The PDK used here is IHP SG13G2 with a modified .lib file: the timing, capacitance and power values were changed, while the .lef, .gds and wire RC files are unchanged. All results below are for the modified .lib, and differ from what the original PDK gives.

$ cat src/rtl/ram_access_controller.sv
`default_nettype none
// ============================================================================
// Module      : ram_access_controller
// Description : Request sequencer for the 64 x 32-bit latch RAM. It accepts
//               byte-addressed read/write requests over valid/ready and drives
//               registered address/data/is_write strobes. Every write uses a
//               setup/pulse/hold sequence, and partial byte-mask writes use a
//               read-modify-write. Read data is returned with a one-cycle
//               response strobe.
//               Optional macro RAM_CTRL_ZERO_INIT_EN: zero-fill all 64 words
//               after reset before accepting requests.
// Revision    : 1.0 - initial release
// ============================================================================
module ram_access_controller #(
    parameter int unsigned PULSE_CYCLES = 1
) (
    input  logic        clk,
    input  logic        reset,
    input  logic        req_valid,
    output logic        req_ready,
    input  logic        req_write,
    input  logic [7:0]  req_addr,
    input  logic [31:0] req_wdata,
    input  logic [3:0]  req_bmask,
    output logic        resp_valid,
    output logic [31:0] resp_rdata,
    output logic [7:0]  ram_address,
    output logic [31:0] ram_in,
    output logic        ram_is_write,
    input  logic [31:0] ram_out
);

`ifdef RAM_CTRL_ZERO_INIT_EN
    localparam logic c_zero_init = 1'b1;
`else
    localparam logic c_zero_init = 1'b0;
`endif

    localparam logic [3:0] c_pulse_last = 4'(PULSE_CYCLES - 1);
    localparam logic [7:0] c_last_word  = 8'd63;

    typedef enum logic [2:0] {
        IDLE     = 3'd0,
        RD_WAIT  = 3'd1,
        RMW_RD   = 3'd2,
        WR_SETUP = 3'd3,
        WR_PULSE = 3'd4,
        WR_HOLD  = 3'd5,
        DONE     = 3'd6
    } state_t;

    state_t      r_state;
    state_t      w_state_next;
    logic [3:0]  r_pulse_cnt;
    logic [31:0] r_wdata;
    logic [3:0]  r_bmask;
    logic        r_init;
    logic        w_accept;
    logic        w_resp_next;
    logic [31:0] w_merge;

    assign w_accept = req_valid && req_ready;

    // Next-state decode, read-modify-write lane merge and response decision
    always_comb begin
        w_state_next = r_state;
        w_merge      = ram_out;
        w_resp_next  = 1'b0;
        for (int i = 0; i < 4; i++) begin
            if (r_bmask[i]) begin
                w_merge[8*i +: 8] = r_wdata[8*i +: 8];
            end
        end
        case (r_state)
            IDLE: begin
                if (w_accept) begin
                    if (!req_write) begin
                        w_state_next = RD_WAIT;
                    end else if (req_bmask == 4'hF) begin
                        w_state_next = WR_SETUP;
                    end else if (req_bmask == 4'h0) begin
                        w_state_next = DONE;
                    end else begin
                        w_state_next = RMW_RD;
                    end
                end
            end
            RD_WAIT:  w_state_next = IDLE;
            RMW_RD:   w_state_next = WR_SETUP;
            WR_SETUP: w_state_next = WR_PULSE;
            WR_PULSE: begin
                if (r_pulse_cnt == c_pulse_last) begin
                    w_state_next = WR_HOLD;
                end
            end
            WR_HOLD: begin
                // The zero-fill sweep loops back to setup until word 63 is done
                if (r_init && (ram_address != c_last_word)) begin
                    w_state_next = WR_SETUP;
                end else begin
                    w_state_next = IDLE;
                end
            end
            DONE:     w_state_next = IDLE;
            default:  w_state_next = IDLE;
        endcase
        // Sweep completion is not a request completion, so it gets no response
        if (w_state_next == IDLE) begin
            w_resp_next = (r_state == RD_WAIT) || (r_state == DONE) ||
                          ((r_state == WR_HOLD) && !r_init);
        end
    end

    // State register plus all registered outputs and the captured request
    always_ff @(posedge clk) begin
        if (reset) begin
            r_state      <= c_zero_init ? WR_SETUP : IDLE;
            r_init       <= c_zero_init;
            req_ready    <= !c_zero_init;
            resp_valid   <= 1'b0;
            resp_rdata   <= 32'h0;
            ram_address  <= 8'h0;
            ram_in       <= 32'h0;
            ram_is_write <= 1'b0;
            r_pulse_cnt  <= 4'h0;
            r_wdata      <= 32'h0;
            r_bmask      <= 4'h0;
        end else begin
            r_state      <= w_state_next;
            req_ready    <= (w_state_next == IDLE);
            resp_valid   <= w_resp_next;
            ram_is_write <= (w_state_next == WR_PULSE);
            r_pulse_cnt  <= (r_state == WR_PULSE) ? r_pulse_cnt + 4'd1 : 4'd0;

            if ((r_state == IDLE) && w_accept) begin
                // Byte address to word index; bits [1:0] shift out
                ram_address <= req_addr >> 2;
                r_wdata     <= req_wdata;
                r_bmask     <= req_bmask;
                if (req_write && (req_bmask == 4'hF)) begin
                    ram_in <= req_wdata;
                end
            end

            if (r_state == RD_WAIT) begin
                resp_rdata <= ram_out;
            end

            if (r_state == RMW_RD) begin
                ram_in <= w_merge;
            end

            // Advance the sweep only after the hold cycle of the previous word
            if ((r_state == WR_HOLD) && r_init) begin
                if (w_state_next == IDLE) begin
                    r_init <= 1'b0;
                end else begin
                    ram_address <= ram_address + 8'd1;
                end
            end
        end
    end

endmodule
`default_nettype wire

$ cat config.mk
export PLATFORM = ihp-sg13g2
export DESIGN_NAME = ram_access_controller
export DESIGN_NICKNAME = d
export VERILOG_FILES = /design/src/rtl/ram_access_controller.sv
export SDC_FILE = /design/constraint.sdc
export NUM_CORES = 1
export LEC_CHECK = 0
export BUFFER_PORTS_ARGS = -buffer_cell sg13g2_buf_2
export CAP_MARGIN = 20
export CORE_AREA = 18 18 209 212
export CTS_CLUSTER_SIZE = 5
export DETAILED_ROUTE_END_ITERATION = 10
export DIE_AREA = 0 0 227 230
export GPL_TIMING_DRIVEN = 0
export LIB_FILES = /design/modified/sg13g2_stdcell_typ_1p20V_25C.lib
export PLACE_DENSITY_LB_ADDON = 0.2
export SKIP_CTS_REPAIR_TIMING = 1
export SLEW_MARGIN = 20
export SYNTH_ARGS = -nofsm -noshare
export SYNTH_HDL_FRONTEND = slang
export SYNTH_SLANG_ARGS = --single-unit
$ cat constraint.sdc
create_clock -name clk -period 1.7 [get_ports clk]
set_input_delay 0.17 -clock clk [delete_from_list [all_inputs] [get_ports clk]]
set_output_delay 0.17 -clock clk [all_outputs]
set_load 0.05 [all_outputs]
$ cat ihp-sg13g2_excerpts/config.mk
# From ihp-sg13g2/config.mk (excerpt)
# A value set with ?= is a default, which the design's own settings replace.
export DONT_USE_CELLS += \
sg13g2_lgcp_1 \
sg13g2_sighold \
sg13g2_slgcp_1 \
sg13g2_dfrbp_2
export CORE_MARGIN ?= 17.5
export PLACE_DENSITY ?= 0.65
export MIN_ROUTING_LAYER    ?= Metal2
export MAX_ROUTING_LAYER    ?= Metal5
$ cat ihp-sg13g2_excerpts/tech.lef
# From ihp-sg13g2/lef/sg13g2_tech.lef (excerpt)
LAYER Metal1
  TYPE ROUTING ;
  DIRECTION HORIZONTAL ;
  PITCH 0.42 ;
  WIDTH 0.16 ;
END Metal1
LAYER Metal2
  TYPE ROUTING ;
  DIRECTION VERTICAL ;
  PITCH 0.48 ;
  WIDTH 0.20 ;
END Metal2
LAYER Metal3
  TYPE ROUTING ;
  DIRECTION HORIZONTAL ;
  PITCH 0.42 ;
  WIDTH 0.20 ;
END Metal3
LAYER Metal4
  TYPE ROUTING ;
  DIRECTION VERTICAL ;
  PITCH 0.48 ;
  WIDTH 0.20 ;
END Metal4
LAYER Metal5
  TYPE ROUTING ;
  DIRECTION HORIZONTAL ;
  PITCH 0.42 ;
  WIDTH 0.20 ;
END Metal5
# From ihp-sg13g2/lef/sg13g2_stdcell.lef (excerpt)
SITE CoreSite
  CLASS CORE ;
  SIZE 0.48 BY 3.78 ;
END CoreSite
$ cat ihp-sg13g2_excerpts/setRC.tcl
# From ihp-sg13g2/setRC.tcl (excerpt)
# Resistance in kohm and capacitance in pF, per um of wire. Final timing uses extracted values instead.
set_layer_rc -layer Metal2 -resistance 2.53519E-03 -capacitance 1.69121E-04
set_layer_rc -layer Metal3 -resistance 1.54329E-03 -capacitance 1.82832E-04
set_layer_rc -layer Metal4 -resistance 6.31424E-04 -capacitance 1.66454E-04
set_layer_rc -layer Metal5 -resistance 6.84051E-04 -capacitance 8.57431E-05
set_wire_rc -signal -resistance 2.07259E-03 -capacitance 1.73072E-04
set_wire_rc -clock -resistance 2.48603E-03 -capacitance 1.44812E-04
$ cat ihp-sg13g2_excerpts/modified/cells.lib
/* Modified .lib (not the original IHP SG13G2 values) */
/* Excerpt of the modified library that the flow read. Cells: for some kinds of gate, the type with
   the most instances after synthesis. Some cells of the worst setup path after synthesis are
   included. Delay tables are given for some arcs of that path, cut to the rows and columns near its
   slews and loads. Of an arc's conditions, only those that set its delay on the path are kept.
   Further tables are examples, with their first few index points only. Everything else is left out.
   */
/* /design/modified/sg13g2_stdcell_typ_1p20V_25C.lib (modified) */
library (sg13g2_stdcell_typ_1p20V_25C) {
  delay_model : table_lookup;
  capacitive_load_unit (1,pf);
  leakage_power_unit : "1pW";
  time_unit : "1ns";
  voltage_unit : "1V";
  nom_voltage : 1.2;
  power_lut_template (POWER_7x7ds1) {
    variable_1 : input_transition_time;
    variable_2 : total_output_net_capacitance;
  }
  lu_table_template (TIMING_DELAY_7x7ds1) {
    variable_1 : input_net_transition;
    variable_2 : total_output_net_capacitance;
  }
  power_lut_template (passive_POWER_7x1ds1) {
    variable_1 : input_transition_time;
  }
  cell (sg13g2_a21oi_1) {
    area : 9.072;
    cell_leakage_power : 146.531;
    pin (Y) {
      direction : "output";
      function : "!((A1*A2)+B1)";
      internal_power () {
        related_pin : "B1";
        rise_power (POWER_7x7ds1) {
          index_1 ("0.0186, 0.0966, 0.174");
          index_2 ("0.001, 0.0234, 0.039");
          values ( \
            "0.00357174, 0.00428438, 0.00421864", \
            "0.00347707, 0.00388802, 0.00396451", \
            "0.00372234, 0.0037661, 0.00386087" \
          );
        }
      }
    }
    pin (A1) {
      direction : "input";
      capacitance : 0.00241114;
    }
    pin (A2) {
      direction : "input";
      capacitance : 0.00243959;
    }
    pin (B1) {
      direction : "input";
      capacitance : 0.00230263;
    }
  }
  cell (sg13g2_a221oi_1) {
    area : 14.5152;
    pin (Y) {
      direction : "output";
      function : "!((A1*A2)+(B1*B2)+C1)";
      timing () {
        related_pin : "A2";
        timing_sense : negative_unate;
        timing_type : combinational;
        when : "(A1 * B1 * !B2 * !C1)";
        cell_rise (TIMING_DELAY_7x7ds1) {
          index_1 ("0.0186, 0.0966");
          index_2 ("0.001, 0.0234");
          values ( \
            "0.090152, 0.241892", \
            "0.113155, 0.26585" \
          );
        }
      }
    }
    pin (A1) {
      direction : "input";
      capacitance : 0.00237324;
    }
    pin (A2) {
      direction : "input";
      capacitance : 0.00240198;
    }
    pin (B1) {
      direction : "input";
      capacitance : 0.00233962;
    }
    pin (B2) {
      direction : "input";
      capacitance : 0.00241647;
    }
    pin (C1) {
      direction : "input";
      capacitance : 0.00228472;
    }
  }
  cell (sg13g2_and2_1) {
    area : 9.072;
    cell_leakage_power : 134.858;
    pin (X) {
      direction : "output";
      function : "(A*B)";
      timing () {
        related_pin : "A";
        timing_sense : positive_unate;
        timing_type : combinational;
        cell_rise (TIMING_DELAY_7x7ds1) {
          index_1 ("0.0186, 0.0966, 0.174");
          index_2 ("0.001, 0.0234");
          values ( \
            "0.0503861, 0.102662", \
            "0.0748503, 0.127866", \
            "0.0909044, 0.144548" \
          );
        }
      }
    }
    pin (A) {
      direction : "input";
      capacitance : 0.00170352;
    }
    pin (B) {
      direction : "input";
      capacitance : 0.0016992;
    }
  }
  cell (sg13g2_buf_1) {
    area : 7.2576;
    cell_leakage_power : 140.103;
    pin (X) {
      direction : "output";
      function : "A";
    }
    pin (A) {
      direction : "input";
      capacitance : 0.00187861;
    }
  }
  cell (sg13g2_buf_8) {
    area : 23.5872;
    pin (X) {
      direction : "output";
      function : "A";
      timing () {
        related_pin : "A";
        timing_sense : positive_unate;
        timing_type : combinational;
        cell_fall (TIMING_DELAY_7x7ds1) {
          index_1 ("0.0186, 0.0966");
          index_2 ("0.001, 0.1872");
          values ( \
            "0.0378245, 0.0771504", \
            "0.0601188, 0.100171" \
          );
        }
      }
    }
    pin (A) {
      direction : "input";
      capacitance : 0.0071096;
    }
  }
  cell (sg13g2_dfrbpq_1) {
    area : 48.9888;
    cell_leakage_power : 581.988;
    pin (Q) {
      direction : "output";
      function : "IQ";
      timing () {
        related_pin : "CLK";
        timing_sense : non_unate;
        timing_type : rising_edge;
        cell_rise (TIMING_DELAY_7x7ds1) {
          index_1 ("0.0186, 0.0966");
          index_2 ("0.0234, 0.039, 0.0648");
          values ( \
            "0.221556, 0.264872, 0.336742", \
            "0.259702, 0.303134, 0.374646" \
          );
        }
      }
    }
    pin (CLK) {
      direction : "input";
      capacitance : 0.00279738;
      internal_power () {
        rise_power (passive_POWER_7x1ds1) {
          index_1 ("0.0186, 0.0966, 0.174");
          values ( \
            "0.0148027, 0.0142851, 0.0143204" \
          );
        }
      }
    }
    pin (D) {
      direction : "input";
      capacitance : 0.00143382;
    }
    pin (RESET_B) {
      direction : "input";
      capacitance : 0.00513753;
    }
    ff (IQ,IQN) {
      clear : "RESET_B'";
      clocked_on : "CLK";
      next_state : "D";
    }
  }
  cell (sg13g2_inv_1) {
    area : 5.4432;
    cell_leakage_power : 85.0543;
    pin (Y) {
      direction : "output";
      function : "!(A)";
      timing () {
        related_pin : "A";
        timing_sense : negative_unate;
        timing_type : combinational;
        cell_rise (TIMING_DELAY_7x7ds1) {
          index_1 ("0.0186, 0.0966, 0.174");
          index_2 ("0.001, 0.0234, 0.039");
          values ( \
            "0.0172743, 0.0713134, 0.107635", \
            "0.0334601, 0.106998, 0.144767", \
            "0.0415458, 0.135265, 0.177439" \
          );
        }
      }
    }
    pin (A) {
      direction : "input";
      capacitance : 0.00200722;
    }
  }
  cell (sg13g2_mux2_1) {
    area : 18.144;
    cell_leakage_power : 335.021;
    pin (X) {
      direction : "output";
      function : "(!S*A0)+(S*A1)";
      timing () {
        related_pin : "A0";
        timing_sense : positive_unate;
        timing_type : combinational;
        cell_rise (TIMING_DELAY_7x7ds1) {
          index_1 ("0.0186, 0.0966, 0.174");
          index_2 ("0.001, 0.0234, 0.039");
          values ( \
            "0.0536561, 0.101618, 0.131766", \
            "0.0777754, 0.125964, 0.156177", \
            "0.0941884, 0.142983, 0.173293" \
          );
        }
      }
    }
    pin (A0) {
      direction : "input";
      capacitance : 0.0020298;
    }
    pin (A1) {
      direction : "input";
      capacitance : 0.00210577;
    }
    pin (S) {
      direction : "input";
      capacitance : 0.00368673;
    }
  }
  cell (sg13g2_nand2_1) {
    area : 7.2576;
    cell_leakage_power : 77.9958;
    pin (Y) {
      direction : "output";
      function : "!(A*B)";
      internal_power () {
        related_pin : "B";
        rise_power (POWER_7x7ds1) {
          index_1 ("0.0186, 0.0966, 0.174");
          index_2 ("0.001, 0.0234");
          values ( \
            "0.00189897, 0.0020426", \
            "0.00175046, 0.00191008", \
            "0.00186371, 0.00185004" \
          );
        }
      }
    }
    pin (A) {
      direction : "input";
      capacitance : 0.00271277;
    }
    pin (B) {
      direction : "input";
      capacitance : 0.00279943;
    }
  }
  cell (sg13g2_nand3b_1) {
    area : 12.7008;
    pin (Y) {
      direction : "output";
      function : "!(!A_N*B*C)";
      timing () {
        related_pin : "B";
        timing_sense : negative_unate;
        timing_type : combinational;
        cell_fall (TIMING_DELAY_7x7ds1) {
          index_1 ("0.0966, 0.174, 0.3294, 0.6408");
          index_2 ("0.001, 0.0234");
          values ( \
            "0.0542887, 0.151379", \
            "0.0656707, 0.172217", \
            "0.0812623, 0.208182", \
            "0.103002, 0.266378" \
          );
        }
      }
    }
    pin (A_N) {
      direction : "input";
      capacitance : 0.00208921;
    }
    pin (B) {
      direction : "input";
      capacitance : 0.0027947;
    }
    pin (C) {
      direction : "input";
      capacitance : 0.00281045;
    }
  }
  cell (sg13g2_nor3_1) {
    area : 9.072;
    cell_leakage_power : 65.608;
    pin (Y) {
      direction : "output";
      function : "!(A+B+C)";
      timing () {
        related_pin : "A";
        timing_sense : negative_unate;
        timing_type : combinational;
        cell_rise (TIMING_DELAY_7x7ds1) {
          index_1 ("0.0186, 0.0966, 0.174");
          index_2 ("0.001, 0.0234, 0.039");
          values ( \
            "0.0713929, 0.25631, 0.383292", \
            "0.0951762, 0.281775, 0.409155", \
            "0.10962, 0.301955, 0.429534" \
          );
        }
      }
    }
    pin (A) {
      direction : "input";
      capacitance : 0.00240878;
    }
    pin (B) {
      direction : "input";
      capacitance : 0.00241781;
    }
    pin (C) {
      direction : "input";
      capacitance : 0.00231901;
    }
  }
  cell (sg13g2_o21ai_1) {
    area : 9.072;
    cell_leakage_power : 136.771;
    pin (Y) {
      direction : "output";
      function : "!((A1+A2)*B1)";
      timing () {
        related_pin : "A1";
        timing_sense : negative_unate;
        timing_type : combinational;
        cell_rise (TIMING_DELAY_7x7ds1) {
          index_1 ("0.0186, 0.0966, 0.174");
          index_2 ("0.001, 0.0234");
          values ( \
            "0.0427786, 0.143121", \
            "0.0610229, 0.16386", \
            "0.0728858, 0.18161" \
          );
        }
      }
    }
    pin (A1) {
      direction : "input";
      capacitance : 0.00333783;
    }
    pin (A2) {
      direction : "input";
      capacitance : 0.00330719;
    }
    pin (B1) {
      direction : "input";
      capacitance : 0.00317753;
    }
  }
  cell (sg13g2_or2_1) {
    area : 9.072;
    cell_leakage_power : 111.448;
    pin (X) {
      direction : "output";
      function : "(A+B)";
    }
    pin (A) {
      direction : "input";
      capacitance : 0.00239469;
    }
    pin (B) {
      direction : "input";
      capacitance : 0.00222821;
    }
  }
  cell (sg13g2_or4_1) {
    area : 14.5152;
    pin (X) {
      direction : "output";
      function : "(A+B+C+D)";
      timing () {
        related_pin : "C";
        timing_sense : positive_unate;
        timing_type : combinational;
        cell_fall (TIMING_DELAY_7x7ds1) {
          index_1 ("0.0186, 0.0966");
          index_2 ("0.001, 0.0234");
          values ( \
            "0.128003, 0.194715", \
            "0.147736, 0.21494" \
          );
        }
      }
    }
    pin (A) {
      direction : "input";
      capacitance : 0.00251021;
    }
    pin (B) {
      direction : "input";
      capacitance : 0.00242224;
    }
    pin (C) {
      direction : "input";
      capacitance : 0.00239046;
    }
    pin (D) {
      direction : "input";
      capacitance : 0.00231082;
    }
  }
  cell (sg13g2_tiehi) {
    area : 7.2576;
    cell_leakage_power : 45.2916;
    pin (L_HI) {
      direction : "output";
      function : "1";
    }
  }
  cell (sg13g2_xor2_1) {
    area : 14.5152;
    cell_leakage_power : 186.665;
    pin (X) {
      direction : "output";
      function : "(A^B)";
      timing () {
        related_pin : "A";
        timing_sense : non_unate;
        timing_type : combinational;
        cell_rise (TIMING_DELAY_7x7ds1) {
          index_1 ("0.0186, 0.0966, 0.174");
          index_2 ("0.001, 0.0234, 0.039");
          values ( \
            "0.0581389, 0.18876, 0.278223", \
            "0.0864662, 0.221529, 0.311283", \
            "0.103801, 0.249114, 0.339619" \
          );
        }
      }
    }
    pin (A) {
      direction : "input";
      capacitance : 0.00407914;
    }
    pin (B) {
      direction : "input";
      capacitance : 0.00364628;
    }
  }
}
The following results are with the modified .lib, not the original.
* Cells and area after synthesis, for the excerpt's cell types
Cells by type:
- nand2_1 | number 153, area of all instances 1110.4 um^2
- dfrbpq_1 | number 116, area of all instances 5682.7 um^2
- a21oi_1 | number 79, area of all instances 716.7 um^2
- buf_1 | number 60, area of all instances 435.5 um^2
- o21ai_1 | number 33, area of all instances 299.4 um^2
- mux2_1 | number 32, area of all instances 580.6 um^2
- a221oi_1 | number 32, area of all instances 464.5 um^2
- buf_8 | number 6, area of all instances 141.5 um^2
- nor3_1 | number 4, area of all instances 36.3 um^2
- or2_1 | number 4, area of all instances 36.3 um^2
- inv_1 | number 3, area of all instances 16.3 um^2
- xor2_1 | number 2, area of all instances 29.0 um^2
- nand3b_1 | number 2, area of all instances 25.4 um^2
- or4_1 | number 1, area of all instances 14.5 um^2
- and2_1 | number 1, area of all instances 9.1 um^2
- tiehi | number 1, area of all instances 7.3 um^2
- other types (12) | number 118, area of all instances 1148.5 um^2
- total | number 647, area of all instances 10753.9 um^2

* Worst setup path after synthesis, arc by arc
OpenSTA, ideal clock, no wires.
Start of the path: path type register to register, launch clock arrival 0.0000 ns
Arcs:
- dfrbpq_1 | timing arc CLK to Q, transitions rise to rise, slew at the input 0.0000 ns, fanout 2, load 0.0529 pF, arc delay 0.2945 ns, output arrival 0.2945 ns
- nand3b_1 | timing arc B to Y, transitions rise to fall, slew at the input 0.2213 ns, fanout 3, load 0.0068 pF, arc delay 0.0996 ns, output arrival 0.3941 ns
- or4_1 | timing arc C to X, transitions fall to fall, slew at the input 0.0707 ns, fanout 1, load 0.0029 pF, arc delay 0.1470 ns, output arrival 0.5411 ns
- buf_4 | timing arc A to X, transitions fall to fall, slew at the input 0.0323 ns, fanout 10, load 0.0360 pF, arc delay 0.0560 ns, output arrival 0.5971 ns
- buf_8 | timing arc A to X, transitions fall to fall, slew at the input 0.0253 ns, fanout 10, load 0.0243 pF, arc delay 0.0447 ns, output arrival 0.6418 ns
- a221oi_1 | timing arc A2 to Y, transitions fall to rise, slew at the input 0.0149 ns, fanout 1, load 0.0021 pF, arc delay 0.0968 ns, output arrival 0.7385 ns
- nand2b_1 | timing arc A_N to Y, transitions rise to rise, slew at the input 0.0741 ns, fanout 1, load 0.0014 pF, arc delay 0.0516 ns, output arrival 0.7902 ns
End of the path: arrival time 0.7902 ns, data required time 1.5842 ns, setup slack 0.7940 ns

The following results are with the modified .lib, not the original.
==> qor.yml <==
power:
  power.density_mw_per_mm2: 730
  power.leakage_nw: 1200
  peakVddDrop_v: 0.0303
  power.switching_mw: 1.79
  p_seq_share_pct: 48.9
  internal-power_mw: 9.20
  power_mw: 11.0
  combPwrFrac_pct: 10.2
  clkPwrFrac_pct: 40.9
  swShare_pct: 16.3
critical_path:
  arrival_ps: 1270
  crit_path_cell_trace: "buf_8 > buf_1 > nand3b_1 > or4_1 > buf_4 > buf_1 > buf_8 > buf_1 > a221oi_1 > nand2b_1"
  critPathMostFrequentCell: "buf_1"
  cp-start-kind: "flip-flop"
  crit_required_ps: 1770
  cpMaxStageDelayCell: "dfrbpq_1"
  critPathKind: "reg -> reg"
  critPathTopFamily: "buffers and inverters"
  worst-path-max-fanout: 8
  critPathBufInv: 6
  max_stage_delay_ps: 170
  crit_path_end_kind: "flip-flop"
sta:
  min_period_ps: 1190
  post-route-period-util_pct: 70.2
  final.setup_skew_ps: 3.45
  drv_fanout: 1
  drv_slew: 0
  hold_violations: 0
  setup_viol: 0
  slew_headroom_pct: 90.4
  tns_ps: 0
  rsz0062_at_grt: "false"
  tightest_slew_ps: 241
  fmax_ghz: 0.838
finish:
  finalNetCount: 1104
  layout_common_cells: "nand2_1, buf_2, buf_1"
  area_growth_pct: 40.1
  diodes: 0
  drive_above_1_share_pct: 21.4
  final_common_cell: "nand2_1"
run:
  maxCapViolCount: 0
clock_network:
  tritoncts: "built"
  clk_path_buf_depth: 3
  clk_latency_ps: 190
  cts_sinks: 116
  clk_pin_slew_ps: 10
  h-tree-depth: 5
  numCtsBuffers: 49
  root_buffer: "buf_8"
grt:
  grt_pass1_vias: 6149
  grt_max_degree: 17
  antenna_found_initial: 0
  grt_overflow: 0
  grt_pass1_wl_um: 46100
  grt_usage_pct: 8.11
run_status:
  status: "finished with violations"
  violations: "max-fanout violations"
die:
  start_util_pct: 29.3
  core_area_mm2: 0.0367
  chipHeight_um: 230
  row_count: 51
  tap_cells: 0
  ios: 155
  die_w_um: 227
  dieArea_mm2: 0.0522
drt:
  first_iter_violations: 324
  routed-wl-metal3_um: 14600
  route.metal4.wl_um: 540
  wl_metal2_um: 16400
  routedWlPerCell_um: 30.5
  vias: 5681
  first_pass_iters: 5
  drc: 0
  ant_nets: 0
  viasPerCell: 5.49
  wl_um: 31600
synthesis:
  yosysTopAreaCellShare_pct: 52.8
  synthTopCellsByArea: "dfrbpq_1, nand2_1, a21oi_1"
  yosysTopAreaCell: "dfrbpq_1"
  syn_avg_cell_area_um2: 16.6
  netlist_instances: 647
  synth_area_mm2: 0.0108
  yosys_warnings: 1
  synthFlopType: "dfrbpq_1"
  synth-seq-cells: 116
  synth_seq_area_share_pct: 52.8
  ys_types: 28
placed_design:
  dp_hpwl_um: 25600
  io_buffers: 149
  place_congestion: 0.519
min_path:
  hp-class: "in -> reg"
state kept, by name (all words and copies together), names as in the netlist:
register	count
r_wdata	32
r_state	3
req_ready	1
ram_is_write	1
resp_valid	1
ram_in	32
ram_address	6
r_bmask	4
r_pulse_cnt	4
resp_rdata	32
cell families (layout without fill, tap and decap cells):
kind of cell / count (synthesis) / in the layout / share of synthesized area [%]
flops: 116 / 116 / 52.8
other cells: 2 / 118 / 0.135
compound gates: 145 / 145 / 13.9
simple gates: 276 / 276 / 21.4
xor+xnor: 3 / 3 / 0.405
mux: 32 / 32 / 5.40
buf+inv: 73 / 344 / 5.96
tightest hold or removal path, cell delays in order:
cell and delay [ps]:
buf_2 30, nand2_1 20, a21oi_1 30
cell type report:
type,instances,area (µm²)
flip-flops and latches,116,5680
multi-input cells,456,4420
clock buffers,61,1680
tie cells,118,856
plain buffers,70,624
repair buffers,210,1790
inverters,3,16.3
fillers,2373,21700
power groups by stage:
stage               registers, mW  clock network (mW)  logic (mW)
finish                       5.37                4.49        1.13
global route                 5.39                4.69        1.23
CTS                          5.38                4.53        1.14
detailed placement           5.40                   0        1.13
global placement             5.39                   0        1.06
floorplan                    5.57                   0       0.505
per-layer routing:
layer   global-route usage, %  part of all wire, %  vias up
Metal1                      -                    -     3015
Metal2                   19.5                   52     2569
Metal3                   13.6                   46       97
Metal4                      0                  1.7        0
Metal5                      0                    0        -
path summary, 6_finish.rpt:
kind | end | cells after the start | slack [ps] | from
worst max-delay path | ram_in[8] | 10 | 510 | r_state[2]
worst min-delay path | ram_address[2] | 3 | 100 | req_addr[4]
worst max register to register | ram_in[8] | 10 | 510 | r_state[2]
worst min register to register | ram_in[23] | 2 | 260 | ram_in[23]
through the flow:
step	worst slack [ps]	util, %	cell area, µm²	hold WS, ps	instances
floorplan	794	-	11600	245	763
global placement	772	35.2	12900	251	912
detailed placement	503	36.4	13400	254	973
CTS	495	41.0	15100	80.6	1034
global route	413	41.0	15100	76.9	1034
finish	507	41.0	15100	100	1034
Yosys cell counts, drive strengths merged (2+ instances only):
master  instances
a21oi          79
a221oi         32
buf            70
dfrbpq        116
inv             3
mux2           32
nand2         154
nand2b         35
nand3          36
nand3b          2
nand4          33
nor2            3
nor3            4
nor4            2
o21ai          33
or2             4
xor2            2
(Power assumes the default switching activity.)
